This run uses the ASAP7 PDK with modified .lib files. The gates' delay, capacitance and power values were changed, so the results differ from those of the original ASAP7. The other PDK files (.lef, .gds, wire RC) are unchanged.

`config.mk`:
```
export PLATFORM = asap7
export DESIGN_NAME = duty_cycle_meter
export DESIGN_NICKNAME = d
export VERILOG_FILES = /design/src/rtl/duty_cycle_meter.sv
export SDC_FILE = /design/constraint.sdc
export NUM_CORES = 1
export LEC_CHECK = 0
export ABC_CLOCK_PERIOD_IN_PS = 1030
export BUFFER_PORTS_ARGS = -buffer_cell BUFx2_ASAP7_75t_R
export CORE_MARGIN = 3
export CORE_UTILIZATION = 55
export CORNER = WC
export CTS_BUF_LIST = BUFx2_ASAP7_75t_R BUFx4_ASAP7_75t_R BUFx8_ASAP7_75t_R
export CTS_CLUSTER_DIAMETER = 50
export DETAILED_ROUTE_END_ITERATION = 7
export HOLD_SLACK_MARGIN = 6.0
export MAX_ROUTING_LAYER = M5
export PLACE_DENSITY = 0.73
export SLEW_MARGIN = 0
export SYNTH_ARGS = -nofsm -noshare
export SYNTH_HDL_FRONTEND = slang
export SYNTH_SLANG_ARGS = --single-unit
export WC_NLDM_LIB_FILES = /design/modified/asap7sc7p5t_AO_RVT_SS_nldm_211120.lib /design/modified/asap7sc7p5t_INVBUF_RVT_SS_nldm_220122.lib /design/modified/asap7sc7p5t_OA_RVT_SS_nldm_211120.lib /design/modified/asap7sc7p5t_SIMPLE_RVT_SS_nldm_211120.lib /design/modified/asap7sc7p5t_SEQ_RVT_SS_nldm_220123.lib
```
`constraint.sdc`:
```
# times in ps, capacitances in fF
create_clock -name clk_in -period 1030 [get_ports clk_in]
set_input_delay 103 -clock clk_in [delete_from_list [all_inputs] [get_ports clk_in]]
set_output_delay 103 -clock clk_in [all_outputs]
set_load 0.5 [all_outputs]
```
`src/rtl/duty_cycle_meter.sv`:
```
// duty_cycle_meter: measures period and high time of an asynchronous input
// waveform in clk_in cycles. Each completed period (rise to rise) is reported
// as a {total, high} pair with a one-cycle valid strobe. A missing rise for
// 2^WIDTH-1 cycles flags the input as stuck and records its level.
module duty_cycle_meter #(
    parameter int WIDTH       = 16,
    parameter int SYNC_STAGES = 2
) (
    input  logic             clk_in,
    input  logic             rst_n,
    input  logic             enable,
    input  logic             sig_in,
    output logic [WIDTH-1:0] measured_total,
    output logic [WIDTH-1:0] measured_high,
    output logic             meas_valid,
    output logic             stuck,
    output logic             stuck_level
);

    localparam logic [WIDTH-1:0] CNT_MAX  = '1;
    localparam logic [WIDTH-1:0] CNT_ONE  = {{(WIDTH-1){1'b0}}, 1'b1};
    localparam logic [WIDTH-1:0] CNT_ZERO = '0;

    typedef enum logic {
        ST_SEEK = 1'b0,
        ST_MEAS = 1'b1
    } state_t;

    logic [SYNC_STAGES-1:0] r_sync;
    logic                   r_sig_d;
    logic                   w_sig_s;
    logic                   w_rise;

    state_t                 r_state;
    logic [WIDTH-1:0]       r_period_cnt;
    logic [WIDTH-1:0]       r_high_cnt;
    logic [WIDTH-1:0]       r_total;
    logic [WIDTH-1:0]       r_high;
    logic                   r_valid;
    logic                   r_stuck;
    logic                   r_stuck_level;

    assign w_sig_s = r_sync[SYNC_STAGES-1];
    assign w_rise  = w_sig_s & ~r_sig_d;

    // Synchronizer chain plus one delayed copy for rising-edge detection;
    // keeps running regardless of enable so a rise on re-enable is not lost.
    always_ff @(posedge clk_in or negedge rst_n) begin
        if (!rst_n) begin
            r_sync  <= '0;
            r_sig_d <= 1'b0;
        end else begin
            r_sync  <= {r_sync[SYNC_STAGES-2:0], sig_in};
            r_sig_d <= w_sig_s;
        end
    end

    // Measurement FSM: SEEK waits for a rise to arm; MEAS counts the period,
    // reports on each rise and drops back to SEEK on timeout or disable.
    always_ff @(posedge clk_in or negedge rst_n) begin
        if (!rst_n) begin
            r_state       <= ST_SEEK;
            r_period_cnt  <= CNT_ZERO;
            r_high_cnt    <= CNT_ZERO;
            r_total       <= CNT_ZERO;
            r_high        <= CNT_ZERO;
            r_valid       <= 1'b0;
            r_stuck       <= 1'b0;
            r_stuck_level <= 1'b0;
        end else begin
            r_valid <= 1'b0;
            if (!enable) begin
                r_state      <= ST_SEEK;
                r_period_cnt <= CNT_ZERO;
                r_high_cnt   <= CNT_ZERO;
            end else begin
                case (r_state)
                    ST_SEEK: begin
                        r_period_cnt <= CNT_ZERO;
                        r_high_cnt   <= CNT_ZERO;
                        if (w_rise) begin
                            // The arming rise cycle is the first (high) cycle of the period.
                            r_period_cnt <= CNT_ONE;
                            r_high_cnt   <= CNT_ONE;
                            r_stuck      <= 1'b0;
                            r_state      <= ST_MEAS;
                        end
                    end
                    ST_MEAS: begin
                        if (w_rise) begin
                            r_total      <= r_period_cnt;
                            r_high       <= r_high_cnt;
                            r_valid      <= 1'b1;
                            r_period_cnt <= CNT_ONE;
                            r_high_cnt   <= CNT_ONE;
                        end else if (r_period_cnt == CNT_MAX) begin
                            // No rise within the counter range: 0 % or 100 % duty.
                            r_stuck       <= 1'b1;
                            r_stuck_level <= w_sig_s;
                            r_period_cnt  <= CNT_ZERO;
                            r_high_cnt    <= CNT_ZERO;
                            r_state       <= ST_SEEK;
                        end else begin
                            r_period_cnt <= r_period_cnt + CNT_ONE;
                            if (w_sig_s) begin
                                r_high_cnt <= r_high_cnt + CNT_ONE;
                            end
                        end
                    end
                    default: begin
                        r_state      <= ST_SEEK;
                        r_period_cnt <= CNT_ZERO;
                        r_high_cnt   <= CNT_ZERO;
                    end
                endcase
            end
        end
    end

    assign measured_total = r_total;
    assign measured_high  = r_high;
    assign meas_valid     = r_valid;
    assign stuck          = r_stuck;
    assign stuck_level    = r_stuck_level;

endmodule

```
`asap7_excerpts/config.mk`:
```
# Some lines of asap7/config.mk
# The design's config.mk overrides what is set with ?=.
export DONT_USE_CELLS          = *x1p*_ASAP7* *xp*_ASAP7*
export DONT_USE_CELLS          += SDF* ICG*
export MIN_ROUTING_LAYER       ?= M2
export MIN_CLK_ROUTING_LAYER   ?= M4
export MAX_ROUTING_LAYER       ?= M7
```
`asap7_excerpts/tech.lef`:
```
# Some lines of asap7/lef/asap7_tech_1x_201209.lef
LAYER M1
  TYPE ROUTING ;
  DIRECTION VERTICAL ;
  PITCH 0.036 ;
  WIDTH 0.018 ;
END M1
LAYER M2
  TYPE ROUTING ;
  DIRECTION HORIZONTAL ;
  WIDTH 0.018 ;
  PITCH 0.045 0.036 ;
END M2
LAYER M3
  TYPE ROUTING ;
  DIRECTION VERTICAL ;
  PITCH 0.036 ;
  WIDTH 0.018 ;
END M3
LAYER M4
  TYPE ROUTING ;
  DIRECTION HORIZONTAL ;
  PITCH 0.048 ;
  WIDTH 0.024 ;
END M4
LAYER M5
  TYPE ROUTING ;
  DIRECTION VERTICAL ;
  PITCH 0.048 ;
  WIDTH 0.024 ;
END M5
LAYER M6
  TYPE ROUTING ;
  DIRECTION HORIZONTAL ;
  PITCH 0.064 ;
  WIDTH 0.032 ;
END M6
LAYER M7
  TYPE ROUTING ;
  DIRECTION VERTICAL ;
  PITCH 0.064 ;
  WIDTH 0.032 ;
  TYPE ROUTING ;
  DIRECTION VERTICAL ;
END M7
# Some lines of asap7/lef/asap7sc7p5t_28_R_1x_220121a.lef
SITE asap7sc7p5t
  CLASS CORE ;
  SIZE 0.054 BY 0.270 ;
END asap7sc7p5t
```
`asap7_excerpts/setRC.tcl`:
```
# Some lines of asap7/setRC.tcl
# Resistance in kohm and capacitance in fF, per um of wire. Final timing uses extracted values instead.
set_layer_rc -layer M2 -resistance 4.62311E-02 -capacitance 1.84542E-01
set_layer_rc -layer M3 -resistance 3.63251E-02 -capacitance 1.53955E-01
set_layer_rc -layer M4 -resistance 2.03083E-02 -capacitance 1.89434E-01
set_layer_rc -layer M5 -resistance 1.93005E-02 -capacitance 1.71593E-01
set_layer_rc -layer M6 -resistance 1.18619E-02 -capacitance 1.76146E-01
set_layer_rc -layer M7 -resistance 1.25311E-02 -capacitance 1.47030E-01
set_wire_rc -signal -resistance 3.23151E-02 -capacitance 1.73323E-01
set_wire_rc -clock -resistance 5.13971E-02 -capacitance 1.44549E-01
```
`asap7_excerpts/modified/cells.lib`:
```
/* modified .lib: these are not the original PDK's values */
/* Excerpt of the modified library that the flow read. It holds, for a selection of cell families,
   the type with the most total area after synthesis (run 1). Some cells of the worst setup path
   after synthesis (run 1) are included. Delay tables are given for some arcs of that path, cut to
   the rows and columns near its slews and loads. Of an arc's conditions, only those that set its
   delay on the path are kept. Further tables are examples, with their first few index points only.
   All files have the units and conditions of the first. Everything else is left out. */
/* /design/modified/asap7sc7p5t_AO_RVT_SS_nldm_211120.lib (modified) */
library (asap7sc7p5t_AO_RVT_SS_nldm_211120) {
  delay_model : table_lookup;
  capacitive_load_unit (1,ff);
  leakage_power_unit : "1pW";
  time_unit : "1ps";
  voltage_unit : "1V";
  input_threshold_pct_fall : 50;
  input_threshold_pct_rise : 50;
  nom_voltage : 0.63;
  output_threshold_pct_fall : 50;
  output_threshold_pct_rise : 50;
  slew_lower_threshold_pct_fall : 10;
  slew_lower_threshold_pct_rise : 10;
  slew_upper_threshold_pct_fall : 90;
  slew_upper_threshold_pct_rise : 90;
  lu_table_template (delay_template_7x7_x1) {
    variable_1 : input_net_transition;
    variable_2 : total_output_net_capacitance;
  }
  cell (AO31x2_ASAP7_75t_R) {
    area : 0.23328;
    leakage_power () {
      value : 4342.21;
    }
    pin (Y) {
      direction : output;
      function : "(A1 * A2 * A3) + (B)";
      timing () {
        related_pin : "A1";
        timing_sense : positive_unate;
        timing_type : combinational;
        cell_rise (delay_template_7x7_x1) {
          index_1 ("5, 10");
          index_2 ("1.44, 2.88, 5.76");
          values ( \
            "25.0761, 29.9375, 38.4308", \
            "26.1736, 31.0318, 39.5269" \
          );
        }
      }
    }
    pin (A1) {
      direction : input;
      capacitance : 1.29131;
    }
    pin (A2) {
      direction : input;
      capacitance : 1.19979;
    }
    pin (A3) {
      direction : input;
      capacitance : 1.18803;
    }
    pin (B) {
      direction : input;
      capacitance : 1.08262;
    }
  }
}
/* /design/modified/asap7sc7p5t_INVBUF_RVT_SS_nldm_220122.lib (modified) */
library (asap7sc7p5t_INVBUF_RVT_SS_nldm_211120) {
  lu_table_template (delay_template_7x7_x1) {
    variable_1 : input_net_transition;
    variable_2 : total_output_net_capacitance;
  }
  cell (BUFx2_ASAP7_75t_R) {
    area : 0.0729;
    leakage_power () {
      value : 2149.93;
    }
    pin (Y) {
      direction : output;
      function : "A";
      timing () {
        related_pin : "A";
        timing_sense : positive_unate;
        timing_type : combinational;
        cell_rise (delay_template_7x7_x1) {
          index_1 ("5, 10");
          index_2 ("1.44, 2.88, 5.76");
          values ( \
            "15.8646, 19.3081, 25.5875", \
            "17.0977, 20.5566, 26.7714" \
          );
        }
      }
    }
    pin (A) {
      direction : input;
      capacitance : 0.541955;
    }
  }
  cell (INVx1_ASAP7_75t_R) {
    area : 0.04374;
    leakage_power () {
      value : 891.019;
    }
    pin (Y) {
      direction : output;
      function : "!A";
      timing () {
        related_pin : "A";
        timing_sense : negative_unate;
        timing_type : combinational;
        cell_rise (delay_template_7x7_x1) {
          index_1 ("5, 10");
          index_2 ("0.72, 1.44");
          values ( \
            "6.7565, 9.94384", \
            "7.95974, 11.1691" \
          );
        }
      }
    }
    pin (A) {
      direction : input;
      capacitance : 0.769759;
    }
  }
}
/* /design/modified/asap7sc7p5t_OA_RVT_SS_nldm_211120.lib (modified) */
library (asap7sc7p5t_OA_RVT_SS_nldm_211120) {
  lu_table_template (delay_template_7x7_x1) {
    variable_1 : input_net_transition;
    variable_2 : total_output_net_capacitance;
  }
  power_lut_template (power_template_7x7_x1) {
    variable_1 : input_transition_time;
    variable_2 : total_output_net_capacitance;
  }
  cell (OA21x2_ASAP7_75t_R) {
    area : 0.10206;
    leakage_power () {
      value : 2520.64;
    }
    pin (Y) {
      direction : output;
      function : "(A1 * B) + (A2 * B)";
      timing () {
        related_pin : "A1";
        timing_sense : positive_unate;
        timing_type : combinational;
        cell_rise (delay_template_7x7_x1) {
          index_1 ("5, 10, 20");
          index_2 ("1.44, 2.88");
          values ( \
            "20.5342, 24.4797", \
            "21.5753, 25.5262", \
            "23.9229, 27.855" \
          );
        }
      }
      internal_power () {
        related_pin : "B";
        when : "(!A1 * A2)";
        rise_power (power_template_7x7_x1) {
          index_1 ("5, 10");
          index_2 ("1.44, 2.88");
          values ( \
            "0.195469, 0.204055", \
            "0.192734, 0.201018" \
          );
        }
      }
    }
    pin (A1) {
      direction : input;
      capacitance : 0.682297;
    }
    pin (A2) {
      direction : input;
      capacitance : 0.722089;
    }
    pin (B) {
      direction : input;
      capacitance : 0.707039;
    }
  }
}
/* /design/modified/asap7sc7p5t_SIMPLE_RVT_SS_nldm_211120.lib (modified) */
library (asap7sc7p5t_SIMPLE_RVT_SS_nldm_211120) {
  lu_table_template (delay_template_7x7_x1) {
    variable_1 : input_net_transition;
    variable_2 : total_output_net_capacitance;
  }
  power_lut_template (power_template_7x7_x1) {
    variable_1 : input_transition_time;
    variable_2 : total_output_net_capacitance;
  }
  cell (AND2x4_ASAP7_75t_R) {
    area : 0.1458;
    pin (Y) {
      direction : output;
      function : "(A * B)";
      timing () {
        related_pin : "B";
        timing_sense : positive_unate;
        timing_type : combinational;
        cell_rise (delay_template_7x7_x1) {
          index_1 ("10, 20, 40");
          index_2 ("2.88, 5.76");
          values ( \
            "32.9104, 39.4316", \
            "36.7809, 43.2812", \
            "43.9275, 50.4151" \
          );
        }
      }
    }
    pin (A) {
      direction : input;
      capacitance : 0.990926;
    }
    pin (B) {
      direction : input;
      capacitance : 0.951468;
    }
  }
  cell (AND3x1_ASAP7_75t_R) {
    area : 0.08748;
    leakage_power () {
      value : 1492.72;
    }
    pin (Y) {
      direction : output;
      function : "(A * B * C)";
    }
    pin (A) {
      direction : input;
      capacitance : 0.570615;
    }
    pin (B) {
      direction : input;
      capacitance : 0.531578;
    }
    pin (C) {
      direction : input;
      capacitance : 0.530757;
    }
  }
  cell (NAND2x1_ASAP7_75t_R) {
    area : 0.08748;
    leakage_power () {
      value : 1621.64;
    }
    pin (Y) {
      direction : output;
      function : "(!A) + (!B)";
      timing () {
        related_pin : "A";
        timing_sense : negative_unate;
        timing_type : combinational;
        cell_rise (delay_template_7x7_x1) {
          index_1 ("5, 10");
          index_2 ("0.72, 1.44");
          values ( \
            "16.3039, 21.4736", \
            "18.0948, 23.3089" \
          );
        }
      }
      internal_power () {
        related_pin : "B";
        rise_power (power_template_7x7_x1) {
          index_1 ("5, 10");
          index_2 ("0.72, 1.44, 2.88");
          values ( \
            "0.171866, 0.177241, 0.181152", \
            "0.164807, 0.171538, 0.1762" \
          );
        }
      }
    }
    pin (A) {
      direction : input;
      capacitance : 1.27636;
    }
    pin (B) {
      direction : input;
      capacitance : 1.27573;
    }
  }
  cell (NOR2x1_ASAP7_75t_R) {
    area : 0.08748;
    leakage_power () {
      value : 1528.36;
    }
    pin (Y) {
      direction : output;
      function : "(!A * !B)";
      timing () {
        related_pin : "A";
        timing_sense : negative_unate;
        timing_type : combinational;
        cell_rise (delay_template_7x7_x1) {
          index_1 ("5, 10, 20");
          index_2 ("0.72, 1.44, 2.88");
          values ( \
            "10.0402, 13.3883, 20.0113", \
            "11.2153, 14.5882, 21.2385", \
            "13.2496, 16.6477, 23.3384" \
          );
        }
      }
    }
    pin (A) {
      direction : input;
      capacitance : 0.911999;
    }
    pin (B) {
      direction : input;
      capacitance : 0.926984;
    }
  }
  cell (OR3x1_ASAP7_75t_R) {
    area : 0.08748;
    leakage_power () {
      value : 1742.52;
    }
    pin (Y) {
      direction : output;
      function : "(A) + (B) + (C)";
      timing () {
        related_pin : "C";
        timing_sense : positive_unate;
        timing_type : combinational;
        cell_fall (delay_template_7x7_x1) {
          index_1 ("20, 40");
          index_2 ("1.44, 2.88");
          values ( \
            "48.184, 56.5805", \
            "51.5926, 59.9604" \
          );
        }
      }
    }
    pin (A) {
      direction : input;
      capacitance : 0.604097;
    }
    pin (B) {
      direction : input;
      capacitance : 0.561993;
    }
    pin (C) {
      direction : input;
      capacitance : 0.562566;
    }
  }
  cell (OR5x2_ASAP7_75t_R) {
    area : 0.13122;
    pin (Y) {
      direction : output;
      function : "(A) + (B) + (C) + (D) + (E)";
      timing () {
        related_pin : "C";
        timing_sense : positive_unate;
        timing_type : combinational;
        cell_fall (delay_template_7x7_x1) {
          index_1 ("40, 80, 160");
          index_2 ("2.88, 5.76");
          values ( \
            "90.8675, 102.584", \
            "97.0027, 108.667", \
            "107.508, 119.514" \
          );
        }
      }
      timing () {
        related_pin : "D";
        timing_sense : positive_unate;
        timing_type : combinational;
        cell_fall (delay_template_7x7_x1) {
          index_1 ("20, 40, 80, 160");
          index_2 ("2.88, 5.76, 11.52");
          values ( \
            "90.0374, 101.766, 120.17", \
            "93.1088, 104.822, 123.221", \
            "98.4628, 110.195, 128.574", \
            "106.987, 118.809, 137.54" \
          );
        }
      }
    }
    pin (A) {
      direction : input;
      capacitance : 0.530616;
    }
    pin (B) {
      direction : input;
      capacitance : 0.47528;
    }
    pin (C) {
      direction : input;
      capacitance : 0.473463;
    }
    pin (D) {
      direction : input;
      capacitance : 0.476042;
    }
    pin (E) {
      direction : input;
      capacitance : 0.517573;
    }
  }
  cell (TIEHIx1_ASAP7_75t_R) {
    area : 0.04374;
    leakage_power () {
      value : 1.53479;
    }
    pin (H) {
      direction : output;
      function : "1";
    }
  }
  cell (XOR2x2_ASAP7_75t_R) {
    area : 0.16038;
    leakage_power () {
      value : 2863.63;
    }
    pin (Y) {
      direction : output;
      function : "(A * !B) + (!A * B)";
      timing () {
        related_pin : "B";
        timing_sense : negative_unate;
        timing_type : combinational;
        when : "A";
        cell_rise (delay_template_7x7_x1) {
          index_1 ("20, 40, 80");
          index_2 ("1.44, 2.88");
          values ( \
            "54.8905, 61.053", \
            "61.7313, 67.8769", \
            "71.9331, 78.0633" \
          );
        }
      }
    }
    pin (A) {
      direction : input;
      capacitance : 0.89809;
    }
    pin (B) {
      direction : input;
      capacitance : 0.955225;
    }
  }
}
/* /design/modified/asap7sc7p5t_SEQ_RVT_SS_nldm_220123.lib (modified) */
library (asap7sc7p5t_SEQ_RVT_SS_nldm_220123) {
  lu_table_template (delay_template_7x7) {
    variable_1 : input_net_transition;
    variable_2 : total_output_net_capacitance;
  }
  power_lut_template (passive_power_template_7x1) {
    variable_1 : input_transition_time;
  }
  cell (DFFASRHQNx1_ASAP7_75t_R) {
    area : 0.37908;
    leakage_power () {
      value : 3483.82;
    }
    pin (QN) {
      direction : output;
      function : "IQN";
      timing () {
        related_pin : "CLK";
        timing_sense : non_unate;
        timing_type : rising_edge;
        cell_fall (delay_template_7x7) {
          index_1 ("5, 10");
          index_2 ("2.88, 5.76, 11.52");
          values ( \
            "66.4922, 79.6442, 100.55", \
            "67.68, 80.823, 101.752" \
          );
        }
      }
    }
    pin (CLK) {
      direction : input;
      capacitance : 0.525118;
      internal_power () {
        when : "(!D * !RESETN * !SETN * !QN)";
        rise_power (passive_power_template_7x1) {
          index_1 ("5, 10, 20");
          values ( \
            "0.171937, 0.170664, 0.168647" \
          );
        }
      }
    }
    pin (D) {
      direction : input;
      capacitance : 0.638651;
    }
    pin (RESETN) {
      direction : input;
      capacitance : 0.85187;
    }
    pin (SETN) {
      direction : input;
      capacitance : 1.24196;
    }
    ff (IQN,IQNN) {
      clear : "!SETN";
      clocked_on : "CLK";
      next_state : "!D";
      preset : "!RESETN";
    }
  }
}
```
(results with the modified .lib)
# Word-level counts from Yosys, hierarchy flattened
# Cells that the tools add are included.
dict set report op_classes {
  n_addsub 2
  n_reduce_logical 3
  bitwise_logic 4
  muxes 21
  eq_ne 5
}
# cell n
set op_table {}
lappend op_table {{$mux 16} 7}
lappend op_table {{$pmux 16 s2} 2}
lappend op_table {{$add 16x1->16 const B} 2}
lappend op_table {{$eq 16x16->1 const B} 1}
lappend op_table {{$mux 1} 10}
lappend op_table {{$reduce_and 4->1} 2}
lappend op_table {{$ne 5x4->1 const B} 1}
lappend op_table {{$ne 2x2->1 const B} 2}
lappend op_table {{$pmux 1 s2} 2}
lappend op_table {{$not 1->1} 3}
lappend op_table {{$reduce_and 3->1} 1}
lappend op_table {{$ne 2x1->1 const B} 1}
lappend op_table {{$and 1x1->1} 1}
dict set report totals {
  wordCells 45
  register_bits 71
  out_inout_bits 35
  in_bits 4
}

# Depth between registers and ports, before layout
# Gate-level depths: netlist (run 1).
dict set report depth {
  ltp_word 6
  mapped_depth 9
  ltp_nobuf 6
}

# Worst setup path before layout (run 1)
# No wires, ideal clock.
dict set report synth_path {
  kind {reg-to-reg}
  from {register r_period_cnt[1]}
  to {register r_period_cnt[14]}
  period_less_slack_ps 433.0
  n_path_buf 0
  arrival_time_ps 411.4
  setup_slack_ps 597.0
  setup_ps 21.6
  stages_incl_launch_ff 6
  required_ps 1008.4
  path_cell_list {DFFASRHQNx1 > OR5x2 > OR5x2 > OR3x1 > XOR2x2 > AND2x4}
}
dict set report synth_via {
  elab_chain_len 5
  elab_cells_between_ends 6
  classes_between {add/sub (1); eq/ne (1); mux (4)}
}
# item line_no
set synth_rtl {}
lappend synth_rtl {{from (decl)} 35} ;# logic [WIDTH-1:0] r_period_cnt;
lappend synth_rtl {{from (signal assigned)} 104} ;# r_period_cnt <= r_period_cnt + CNT_ONE;
lappend synth_rtl {{$add 16x1->16 / $eq 16x16->1 (equally long branches)} {104, 96}}
lappend synth_rtl {{$mux 16 *} 96} ;# end else if (r_period_cnt == CNT_MAX) begin
lappend synth_rtl {{$mux 16 *} 90} ;# if (w_rise) begin
lappend synth_rtl {{$pmux 16 s2 *} 77} ;# case (r_state)
lappend synth_rtl {{$mux 16 *} 72} ;# if (!enable) begin
# Mark *: on every way between the ends. The rest lies on a longest branch, timed or not.
# A chain may end at the register's enable or synchronous reset.

# Worst setup path in the final report (run 1)
dict set report layout_path {
  from {register r_sync[1]}
  to {register r_total[1] (netlist: measured_total[1])}
}
dict set report layout_via {
  elab_chain_len 2
}
# item line_no
set layout_rtl {}
lappend layout_rtl {{from (decl)} 29} ;# logic [SYNC_STAGES-1:0] r_sync;
lappend layout_rtl {{from (signal assigned)} 53} ;# r_sync <= {r_sync[SYNC_STAGES-2:0], sig_in};
lappend layout_rtl {{$and 1x1->1} 44} ;# assign w_rise = w_sig_s & ~r_sig_d;
lappend layout_rtl {{$reduce_and 3->1 (no line)} n/a}
lappend layout_rtl {{to (signal assigned)} 91} ;# r_total <= r_period_cnt;
lappend layout_rtl {{to (decl)} 37} ;# logic [WIDTH-1:0] r_total;
# Every way passes these cells.

# Use of the excerpt's cells after synthesis (run 1)
# lib_cell n total_area_um2
set synth_cell_usage {}
lappend synth_cell_usage {DFFASRHQNx1 71 26.915}
lappend synth_cell_usage {OA21x2 38 3.878}
lappend synth_cell_usage {NAND2x1 34 2.974}
lappend synth_cell_usage {INVx1 52 2.274}
lappend synth_cell_usage {OR3x1 17 1.487}
lappend synth_cell_usage {AND3x1 16 1.400}
lappend synth_cell_usage {AO31x2 5 1.166}
lappend synth_cell_usage {BUFx2 14 1.021}
lappend synth_cell_usage {XOR2x2 4 0.642}
lappend synth_cell_usage {NOR2x1 5 0.437}
lappend synth_cell_usage {OR5x2 2 0.262}
lappend synth_cell_usage {AND2x4 1 0.146}
lappend synth_cell_usage {TIEHIx1 1 0.044}
lappend synth_cell_usage {{types not in the excerpt (13)} 65 6.605}
lappend synth_cell_usage {total 325 49.251}

# Cell delays on the worst setup path before layout (run 1)
# No wires, ideal clock.
dict set report synth_launch {
  kind {reg-to-reg}
  launch_clock_arrival_ps 0.0
}
# lib_cell arc edge_in_out in_slew_ps fanout load_fF arc_delay_ps out_arrival_ps
set synth_path_arcs {}
lappend synth_path_arcs {DFFASRHQNx1 CLK->QN rise->fall 0.0 5 4.52 72.8 72.8}
lappend synth_path_arcs {OR5x2 D->Y fall->fall 48.3 6 4.28 99.9 172.7}
lappend synth_path_arcs {OR5x2 C->Y fall->fall 45.4 4 2.89 91.8 264.5}
lappend synth_path_arcs {OR3x1 C->Y fall->fall 38.5 3 2.63 58.3 322.7}
lappend synth_path_arcs {XOR2x2 B->Y fall->rise 35.1 1 0.95 58.0 380.7}
lappend synth_path_arcs {AND2x4 B->Y rise->rise 17.5 1 0.64 30.7 411.4}
dict set report synth_capture {
  arrival_time_ps 411.4
  required_ps 1008.4
  setup_slack_ps 597.0
}

(results with the modified .lib)
==> metrics.txt, run 1 <==
Area Growth Syn to Fin=16.3%; area occupied by multi-input gates=18.7 um^2; hold crit path type=in -> reg; post-CTS sizing=0; Final TNS setup=0 ps; Least-Margin Pin Slew=about 190 ps; Post-CTS Setup Bufs=0; clock buffer depth=2; Root Buffer=BUFx2; number of global-route vias before repair=around 2800; sequential cell area=26.9 um^2; Cell Area, Synth=49.3 um^2; RR Startpoint=r_sync[1]$_DFF_PN0_; Clk Latency, worst-skew pair=64 ps; startpoint class of the critical path=flop; clock sinks=71; status=completed; initial core utilization=57.1%; largest net degree at the start of global routing=40; CP max-delay cell=NAND2x1; fmax=approximately 1900 MHz; die area=239 um^2; Die Wd=15.5 um; Placed Area=roughly 56 um^2; GP Congestion=about 0.57; dpl hpwl=624 um; Static Leak=556 nW; core outline area=86.3 um^2; logic depth of the worst register-to-register path=7; Crit Path Class=reg -> reg; Synth area leaders=DFFASRHQNx1 (55%), OA21x2 (7.9%), NAND2x1 (6.0%); Fill cells=465; WP data required=1073 ps; share of cells above drive strength 1=30.6%; DR iter-0 viols=roughly 80; Yosys top cell by area=DFFASRHQNx1; Worst EP arrival=561 ps; critical path depth=7; pwr/cell area=roughly 2100 nW/um^2; Final setup viols=0; DR WL/cell=1.70 um; ANT nets after route=0; synth warn=1; Die Span Y=15.5 um; Synth Instances=325; Critical Path Sink=measured_total[1]$_DFFE_PN0P_; Slew headroom=39.7%; reg2reg setup slack=512 ps; share of the synthesized area in the top cell type=~55%; slowest cell delay on critical path=97 ps; diode count=0; Worst Setup SP=r_sync[1]$_DFF_PN0_; maximum VDD drop=approximately 0.72 mV; hold buffers post-CTS=0; clock slew at reported path FFs=40 ps; PortBufs=38; post-route cell area=57.3 um^2; layout net count=433; GRT Total Usage=5.74%; global-route congestion overflow total=0; CP most frequent cell=NAND2x1; crit path time final=518 ps; vias per inst=6.13; unrepaired setup endpoints after global routing=no; CP endpoint kind=flop; global-route wire length before repair=1410 um; Seq/Total Area, Yosys=54.6%; Tcrit/Tclk final=50.3%; number of buffers and inverters on the critical path=3; Worst Skew=roughly 8.5 ps; crit-path cells=INVx1, AND2x2, NAND2x1, INVx2, BUFx2, NAND2x1, OA21x2; H-tree depth=3; Max Cap Violations=0; Worst R2R End=measured_total[1]$_DFFE_PN0P_; most frequent cells in the layout=DFFASRHQNx1 (71), TIEHIx1 (71), INVx1 (51); fin. max-slew vios=0; vias post-DR=3075; routed wire length=roughly 850 um; DR pass1 iterations=4; cell row count=34; syn_area_per_cell=0.152 um^2; Residual DRC=0; Final Hold Fails=0; CP max FO=33; post-synthesis cell type count=26; I/O pins=39; CTS tree=built; Num CTS Buffers=9; Seq cells post-synth=71; CP top delay family=simple AND/OR/NAND/NOR gates
[worst reg2reg max path: cells and delay by family (launching register included)]
family,cells,stage delay [ps]
buf+inv,3,177
simple gates,3,230
flops,1,66
compound gates,1,27
[layout make-up]
cell class                 instances  area share [%]
inverter                          52            4.00
sequential                        71            47.0
clock inverter                     5           0.637
timing repair buffer              40            5.09
tie                               71            5.42
clock buffer                      11            1.76
tap                               68            3.46
multi-input combinational        184            32.6
[per-layer routing]
layer  track usage (%)  vias to the layer above  wire (um)
M1                   -                     1201          -
M2                10.0                     1697        333
M3                8.56                      145        423
M4                1.54                       32         73
M5                1.33                        0         21
M6                   -                        0          0
M7                   -                        -          0
[Yosys cell counts (all sizes together)]
| master | instances |
|---|---|
| AND3 | 16 |
| OA21 | 38 |
| AO32 | 1 |
| OR4 | 8 |
| OR2 | 7 |
| INV | 52 |
| OR3 | 17 |
| OAI21 | 12 |
| AO31 | 5 |
| TIEHI | 1 |
| AOI21 | 1 |
| XOR2 | 4 |
| DFFASRHQN | 71 |
| NOR2 | 5 |
| OA211 | 8 |
| NAND2 | 34 |
| BUF | 17 |
| AO21 | 13 |
| OR5 | 2 |
| AND2 | 10 |
| AND5 | 2 |
| AND4 | 1 |
[sequential cells by signal, indices dropped and copies added (netlist names)]
register,count
measured_high,16
measured_total,16
r_high_cnt,16
r_period_cnt,16
r_sync,2
meas_valid,1
r_sig_d,1
r_state,1
stuck,1
stuck_level,1
[cell families after synthesis]
kind of cell | Yosys count | synth area share (%)
simple gates | 102 | 18.8
xor+xnor | 4 | 1.30
other cells | 1 | 0.0888
compound gates | 78 | 17.8
flops | 71 | 54.6
buf+inv | 69 | 7.34
[worst min-delay path by stage]
stage	startpoint	to	cells after the start
4_1_cts	sig_in	r_sync[0]$_DFF_PN0_	1
3_3_place_gp	r_sync[0]$_DFF_PN0_	r_sync[1]$_DFF_PN0_	1
6_report	sig_in	r_sync[0]$_DFF_PN0_	1
2_1_floorplan	r_sync[0]$_DFF_PN0_	r_sync[1]$_DFF_PN0_	1
5_1_grt	sig_in	r_sync[0]$_DFF_PN0_	1
3_5_place_dp	r_sync[0]$_DFF_PN0_	r_sync[1]$_DFF_PN0_	1
[power breakdown]
group	switching (mW)	internal (mW)
combinational	0.0144	0.0177
clock	0.0261	0.0123
sequential	0.00302	0.0446
total	0.0435	0.0746
[through the flow]
stage	std cells	hold slack (ps)	power [mW]	utilization, %	worst slack [ps]
after floorplan	395	42.9	0.0714	-	597
after global placement	486	43.0	0.0821	64.8	486
after detailed placement	486	43.8	0.0824	64.8	480
after CTS	502	34.6	0.120	66.4	513
after global routing	502	30.9	0.124	66.4	488
final	502	36.8	0.119	66.4	512
Power figures use the tool's default switching activity.
==> run 2: changes to the inputs <==
--- a/config.mk
+++ b/config.mk
@@ -5,7 +5,7 @@
 export SDC_FILE = /design/constraint.sdc
 export NUM_CORES = 1
 export LEC_CHECK = 0
-export ABC_CLOCK_PERIOD_IN_PS = 1030
+export ABC_CLOCK_PERIOD_IN_PS = 470
 export BUFFER_PORTS_ARGS = -buffer_cell BUFx2_ASAP7_75t_R
 export CORE_MARGIN = 3
 export CORE_UTILIZATION = 55
@@ -15,7 +15,7 @@
 export DETAILED_ROUTE_END_ITERATION = 7
 export HOLD_SLACK_MARGIN = 6.0
 export MAX_ROUTING_LAYER = M5
-export PLACE_DENSITY = 0.73
+export PLACE_DENSITY = 0.76
 export SLEW_MARGIN = 0
 export SYNTH_ARGS = -nofsm -noshare
 export SYNTH_HDL_FRONTEND = slang
==> constraint.sdc (replaced) <==
# times in ps, capacitances in fF
create_clock -name clk_in -period 470 [get_ports clk_in]
set_input_delay 47 -clock clk_in [delete_from_list [all_inputs] [get_ports clk_in]]
set_output_delay 47 -clock clk_in [all_outputs]
set_load 0.5 [all_outputs]
(results with the modified .lib)
==> run 2 against run 1 <==
  * Final area increased by 2.1%
  * Sequential power increased by 120%
  * Die area unchanged
  * Sequential share of layout area decreased by 0.95 points
  * Maximum frequency increased by 20%
  * Flip-flop and latch count unchanged
  * Critical path depth decreased by 1
  * Routed wire length increased by 3.4%
==> metrics.txt, run 2 (same netlist as run 1, synthesis figures left out) <==
maximum VDD drop=1.53 mV (was 0.722 mV); number of buffers and inverters on the critical path=1 (was 3); H-tree depth=3 (unchanged); dpl hpwl=653 um (was 624 um); vias per inst=6.21 (was 6.13); hold crit path type=in -> reg (unchanged); clock slew at reported path FFs=42 ps (was 40 ps); GP Congestion=0.568 (was 0.572); PortBufs=38 (unchanged); clock buffer depth=2 (unchanged); Final Hold Fails=0 (unchanged); DR WL/cell=1.71 um (was 1.70 um); Post-CTS Setup Bufs=0 (unchanged); gr busiest metal=M2 (unchanged); WP data required=526 ps (was 1073 ps); GRT Total Usage=5.84% (was 5.74%); hold path depth=3 (was 1); share of cells above drive strength 1=32.8% (was 30.6%); fmax=2310 MHz (was 1930 MHz); pwr/cell area=4410 nW/um^2 (was 2070 nW/um^2); reg2reg setup slack=37 ps (was 512 ps); Num CTS Buffers=9 (unchanged); Final TNS setup=0 ps (unchanged); Finished Layout Cells=516 (was 502); CP endpoint kind=flop (unchanged); layout net count=447 (was 433); I/O pins=39 (unchanged); Max Cap Violations=0 (unchanged); Worst EP arrival=489 ps (was 561 ps); RR Startpoint=r_period_cnt[3]$_DFF_PN0_ (was r_sync[1]$_DFF_PN0_); crit path time final=433 ps (was 518 ps); Final setup viols=0 (unchanged); vias post-DR=3202 (was 3075); most frequent cells in the layout=DFFASRHQNx1 (71), TIEHIx1 (71), BUFx2 (61) (was DFFASRHQNx1 (71), TIEHIx1 (71), INVx1 (51)); WHS=13.5 ps (was 36.8 ps); global-route wire length before repair=1440 um (was 1410 um); Least-Margin Pin Slew=192 ps (was 193 ps); Tcrit/Tclk final=92.2% (was 50.3%); CP top delay family=simple AND/OR/NAND/NOR gates (unchanged); Die Span Y=15.5 um (unchanged); CP max FO=21 (was 33); pre-CTS setup slack=49.0 ps (was 480 ps); hold buffers post-CTS=2 (was 0); Root Buffer=BUFx2 (unchanged); DR iter-0 viols=58 (was 79); initial core utilization=57.1% (unchanged); Placed Cells=497 (was 486); routed wire length=880 um (was 851 um); grt M2 use=9.62% (was 10.0%); core outline area=86.3 um^2 (unchanged); worst hold endpoint=r_sync[0]$_DFF_PN0_ (unchanged); largest net degree at the start of global routing=38 (was 40); status=completed (unchanged); logic depth of the worst register-to-register path=6 (was 7); Slew headroom=40.1% (was 39.7%); clock sinks=71 (unchanged); CTS tree=built (unchanged); Clk Latency, worst-skew pair=63 ps (was 64 ps); Residual DRC=0 (unchanged); fin. max-slew vios=0 (unchanged); unrepaired setup endpoints after global routing=no (unchanged); Worst R2R End=r_high_cnt[15]$_DFFE_PN0P_ (was measured_total[1]$_DFFE_PN0P_); die area=239 um^2 (unchanged); slowest cell delay on critical path=79 ps (was 97 ps); post-CTS sizing=0 (unchanged); diode count=0 (unchanged); number of global-route vias before repair=2894 (was 2837); Area Growth Syn to Fin=18.7% (was 16.3%); Die Wd=15.5 um (unchanged); Static Leak=589 nW (was 556 nW); Worst Skew=8.57 ps (was 8.49 ps); global-route congestion overflow total=0 (unchanged); DR pass1 iterations=6 (was 4); startpoint class of the critical path=flop (unchanged); global routing usage on M4=1.28% (was 1.54%); Crit Path Class=reg -> reg (unchanged); crit-path cells=OR5x2, BUFx2, OR3x1, OA21x2, OR4x1, AND3x1 (was INVx1, AND2x2, NAND2x1, INVx2, BUFx2, NAND2x1, OA21x2); ANT nets after route=0 (unchanged); M3 usage=9.47% (was 8.56%); CP max-delay cell=DFFASRHQNx1 (was NAND2x1); cell row count=34 (unchanged); final worst slack=36.7 ps (was 512 ps); hold_sp=sig_in (unchanged); Tot Pwr=258 uW (was 119 uW)
==> run 2: power breakdown <==
group / switching, mW / internal (mW)
logic: 0.0320 / 0.0394
registers: 0.00601 / 0.0978
clock network: 0.0544 / 0.0277
==> run 2: worst max path at each step <==
| stage | from | cells past startpoint | end | slack [ps] |
|---|---|---|---|---|
| final | r_period_cnt[3]$_DFF_PN0_ | 6 | r_high_cnt[15]$_DFFE_PN0P_ | 37 |
| after global placement | r_period_cnt[3]$_DFF_PN0_ | 6 | r_high_cnt[10]$_DFFE_PN0P_ | 55 |
| after detailed placement | r_period_cnt[3]$_DFF_PN0_ | 6 | r_high_cnt[15]$_DFFE_PN0P_ | 49 |
| after CTS | r_period_cnt[3]$_DFF_PN0_ | 6 | r_high_cnt[15]$_DFFE_PN0P_ | 40 |
| after global routing | r_period_cnt[3]$_DFF_PN0_ | 6 | r_high_cnt[15]$_DFFE_PN0P_ | 29 |
| after floorplan | r_period_cnt[1]$_DFF_PN0_ | 5 | r_period_cnt[14]$_DFF_PN0_ | 37 |
==> run 2: layout make-up <==
cell class              instances  area (um^2)
fillers                       477         27.8
flip-flops and latches         71         26.9
multi-input cells             184         18.7
repair buffers                 54         4.11
tie cells                      71         3.11
inverters                      52         2.29
well taps                      68         1.98
clock buffers                  13         1.15
clock inverters                 3        0.204
==> run 2: metrics by stage <==
step	utilization, %	instance area, um^2
floorplan	-	52.3
global placement	65.9	56.9
detailed placement	65.9	56.9
CTS	67.7	58.4
global route	67.7	58.4
finish	67.7	58.4
==> run 2: worst register-to-register path, stage delays in order (launching register included) <==
cell	delay [ps]
DFFASRHQNx1	79
OR5x2	80
BUFx2	29
OR3x1	72
OA21x2	66
OR4x1	69
AND3x1	31
==> run 2: layer usage <==
| metal | routed length, um | vias to the layer above |
|---|---|---|
| M3 | 462 | 135 |
| M6 | 0 | 0 |
| M2 | 335 | 1806 |
| M4 | 55 | 32 |
| M5 | 27 | 0 |
| M1 | - | 1229 |
| M7 | 0 | - |
==> run 3: changes to the inputs <==
--- a/config.mk
+++ b/config.mk
@@ -7,6 +7,7 @@
 export LEC_CHECK = 0
 export ABC_CLOCK_PERIOD_IN_PS = 470
 export BUFFER_PORTS_ARGS = -buffer_cell BUFx2_ASAP7_75t_R
+export CORE_ASPECT_RATIO = 1.1
 export CORE_MARGIN = 3
 export CORE_UTILIZATION = 55
 export CORNER = WC
(results with the modified .lib)
==> run 3 against run 2 <==
  * Clock skew decreased by 0.86 ps
  * Flip-flop and latch count did not move
  * Total power is essentially flat
  * Final area is essentially flat
==> metrics.txt, run 3 (same netlist as run 1, synthesis figures left out) <==
Placed Cells=499 (was 497); vias post-DR=3258 (was 3202); critical path depth=5 (was 6); Die Wd=15.0 um (was 15.5 um); Max Cap Violations=0 (unchanged); Static Leak=585 nW (was 589 nW); routed wire length=902 um (was 880 um); Least-Margin Pin Slew=213 ps (was 192 ps); vias per inst=6.29 (was 6.21); M2 Wirelength=326 um (was 335 um); Area Growth Syn to Fin=18.5% (was 18.7%); fin. max-slew vios=0 (unchanged); post-route cell area=58.4 um^2 (about the same); global-route congestion overflow total=0 (unchanged); Post-CTS Setup Bufs=0 (unchanged); Worst EP arrival=478 ps (was 489 ps); Die Span Y=15.9 um (was 15.5 um); DR WL/cell=1.74 um (was 1.71 um); clock sinks=71 (unchanged); Finished Layout Cells=518 (was 516); hold path depth=3 (unchanged); Crit Path Class=reg -> reg (unchanged); Clk Latency, worst-skew pair=64 ps (was 63 ps); Tot Pwr=258 uW (about the same); crit-path cells=OR5x2, OR5x2, OR3x1, XOR2x2, AND2x4 (was OR5x2, BUFx2, OR3x1, OA21x2, OR4x1, AND3x1); share of cells above drive strength 1=32.8% (unchanged); ANT nets after route=0 (unchanged); H-tree depth=3 (unchanged); startpoint class of the critical path=flop (unchanged); sequential cell area=26.9 um^2 (unchanged); unrepaired setup endpoints after global routing=no (unchanged); maximum VDD drop=1.35 mV (was 1.53 mV); dpl hpwl=669 um (was 653 um); status=completed (unchanged); initial core utilization=58.1% (was 57.1%); Root Buffer=BUFx2 (unchanged); Tcrit/Tclk final=92.3% (was 92.2%); Slew headroom=33.5% (was 40.1%); M3 routed WL=481 um (was 462 um); DR iter-0 viols=80 (was 58); area occupied by multi-input gates=18.7 um^2 (unchanged); CP max-delay cell=OR5x2 (was DFFASRHQNx1); post-CTS sizing=0 (unchanged); CP max FO=5 (was 21); cell row count=35 (was 34); hold buffers post-CTS=3 (was 2); DR pass1 iterations=3 (was 6); layout net count=447 (unchanged); Residual DRC=0 (unchanged); Final Hold Fails=0 (unchanged); WP data required=514 ps (was 526 ps); logic depth of the worst register-to-register path=5 (was 6); M4 Routed Length=69 um (was 55 um); Worst Skew=7.72 ps (was 8.57 ps); crit path time final=434 ps (was 433 ps); GP Congestion=0.591 (was 0.568); global-route wire length before repair=1450 um (was 1440 um); GRT Total Usage=6.08% (was 5.84%); Finished Core Util=68.9% (was 67.7%); die area=239 um^2 (about the same); CP endpoint kind=flop (unchanged); CP top delay family=simple AND/OR/NAND/NOR gates (unchanged); Num CTS Buffers=9 (unchanged); clock buffer depth=2 (unchanged); largest net degree at the start of global routing=42 (was 38); clock slew at reported path FFs=42 ps (about the same); CP most frequent cell=OR5x2; Placed Area=56.9 um^2 (about the same); Final setup viols=0 (unchanged); fmax=2310 MHz (about the same); I/O pins=39 (unchanged); pwr/cell area=4420 nW/um^2 (was 4410 nW/um^2); slowest cell delay on critical path=93 ps (was 79 ps); core outline area=84.7 um^2 (was 86.3 um^2); number of global-route vias before repair=2943 (was 2894); most frequent cells in the layout=DFFASRHQNx1 (71), TIEHIx1 (71), BUFx2 (61) (unchanged); CTS tree=built (unchanged); hold crit path type=in -> reg (unchanged); Final TNS setup=0 ps (unchanged); PortBufs=38 (unchanged); diode count=0 (unchanged); number of buffers and inverters on the critical path=0 (was 1); Fill cells=465 (was 477)
run 3: cell types whose count changed in the layout (fill, tap and decap cells not counted), sizes merged:
cell and change:
BUF -2, INV +2
run 3: path summary, 6_finish.rpt:
| check | end | from | slack (ps) |
|---|---|---|---|
| worst max-delay path | r_period_cnt[14]$_DFF_PN0_ | r_period_cnt[3]$_DFF_PN0_ | 36 |
| max in group asynchronous | r_period_cnt[8]$_DFF_PN0_ | rst_n | 319 |
| min in group asynchronous | measured_total[2]$_DFFE_PN0P_ | rst_n | 24 |
| worst min-delay path | r_sync[0]$_DFF_PN0_ | sig_in | 13 |
| worst min register to register | r_sync[1]$_DFF_PN0_ | r_sync[0]$_DFF_PN0_ | 43 |
| worst max register to register | r_period_cnt[14]$_DFF_PN0_ | r_period_cnt[3]$_DFF_PN0_ | 36 |
run 3: layer usage:
metal  vias to the layer above  share of wire [%]  global-route usage, %
M7                           -                  0                      -
M6                           0                  0                      -
M5                           0                2.8                   1.45
M4                          34                7.6                   1.32
M3                         184                 53                   9.93
M2                        1811                 36                   9.91
M1                        1229                  -                      -
run 3: layout make-up:
class	count	share of cell area, %
clock buffers	11	1.55
clock inverters	5	0.649
inverters	52	3.92
multi-input cells	184	32.0
flip-flops and latches	71	46.1
well taps	70	3.50
tie cells	71	5.32
repair buffers	54	6.97
run 3: report_power, final:
part           internal, mW  switching, mW
clock network        0.0240         0.0580
registers            0.0977        0.00624
logic                0.0393         0.0320
total                 0.161         0.0962
run 3: tightest hold or removal path, stage by stage:
cell,delay [ps]
BUFx2,15
BUFx2,16
BUFx2,17
run 3: through the flow:
stage | setup WS [ps] | hold WS (ps)
after floorplan | 37.0 | 28.9
after global placement | 48.7 | 43.0
after detailed placement | 43.1 | 44.2
after CTS | 35.4 | 10.5
after global routing | 27.1 | 6.35
final | 36.3 | 12.8
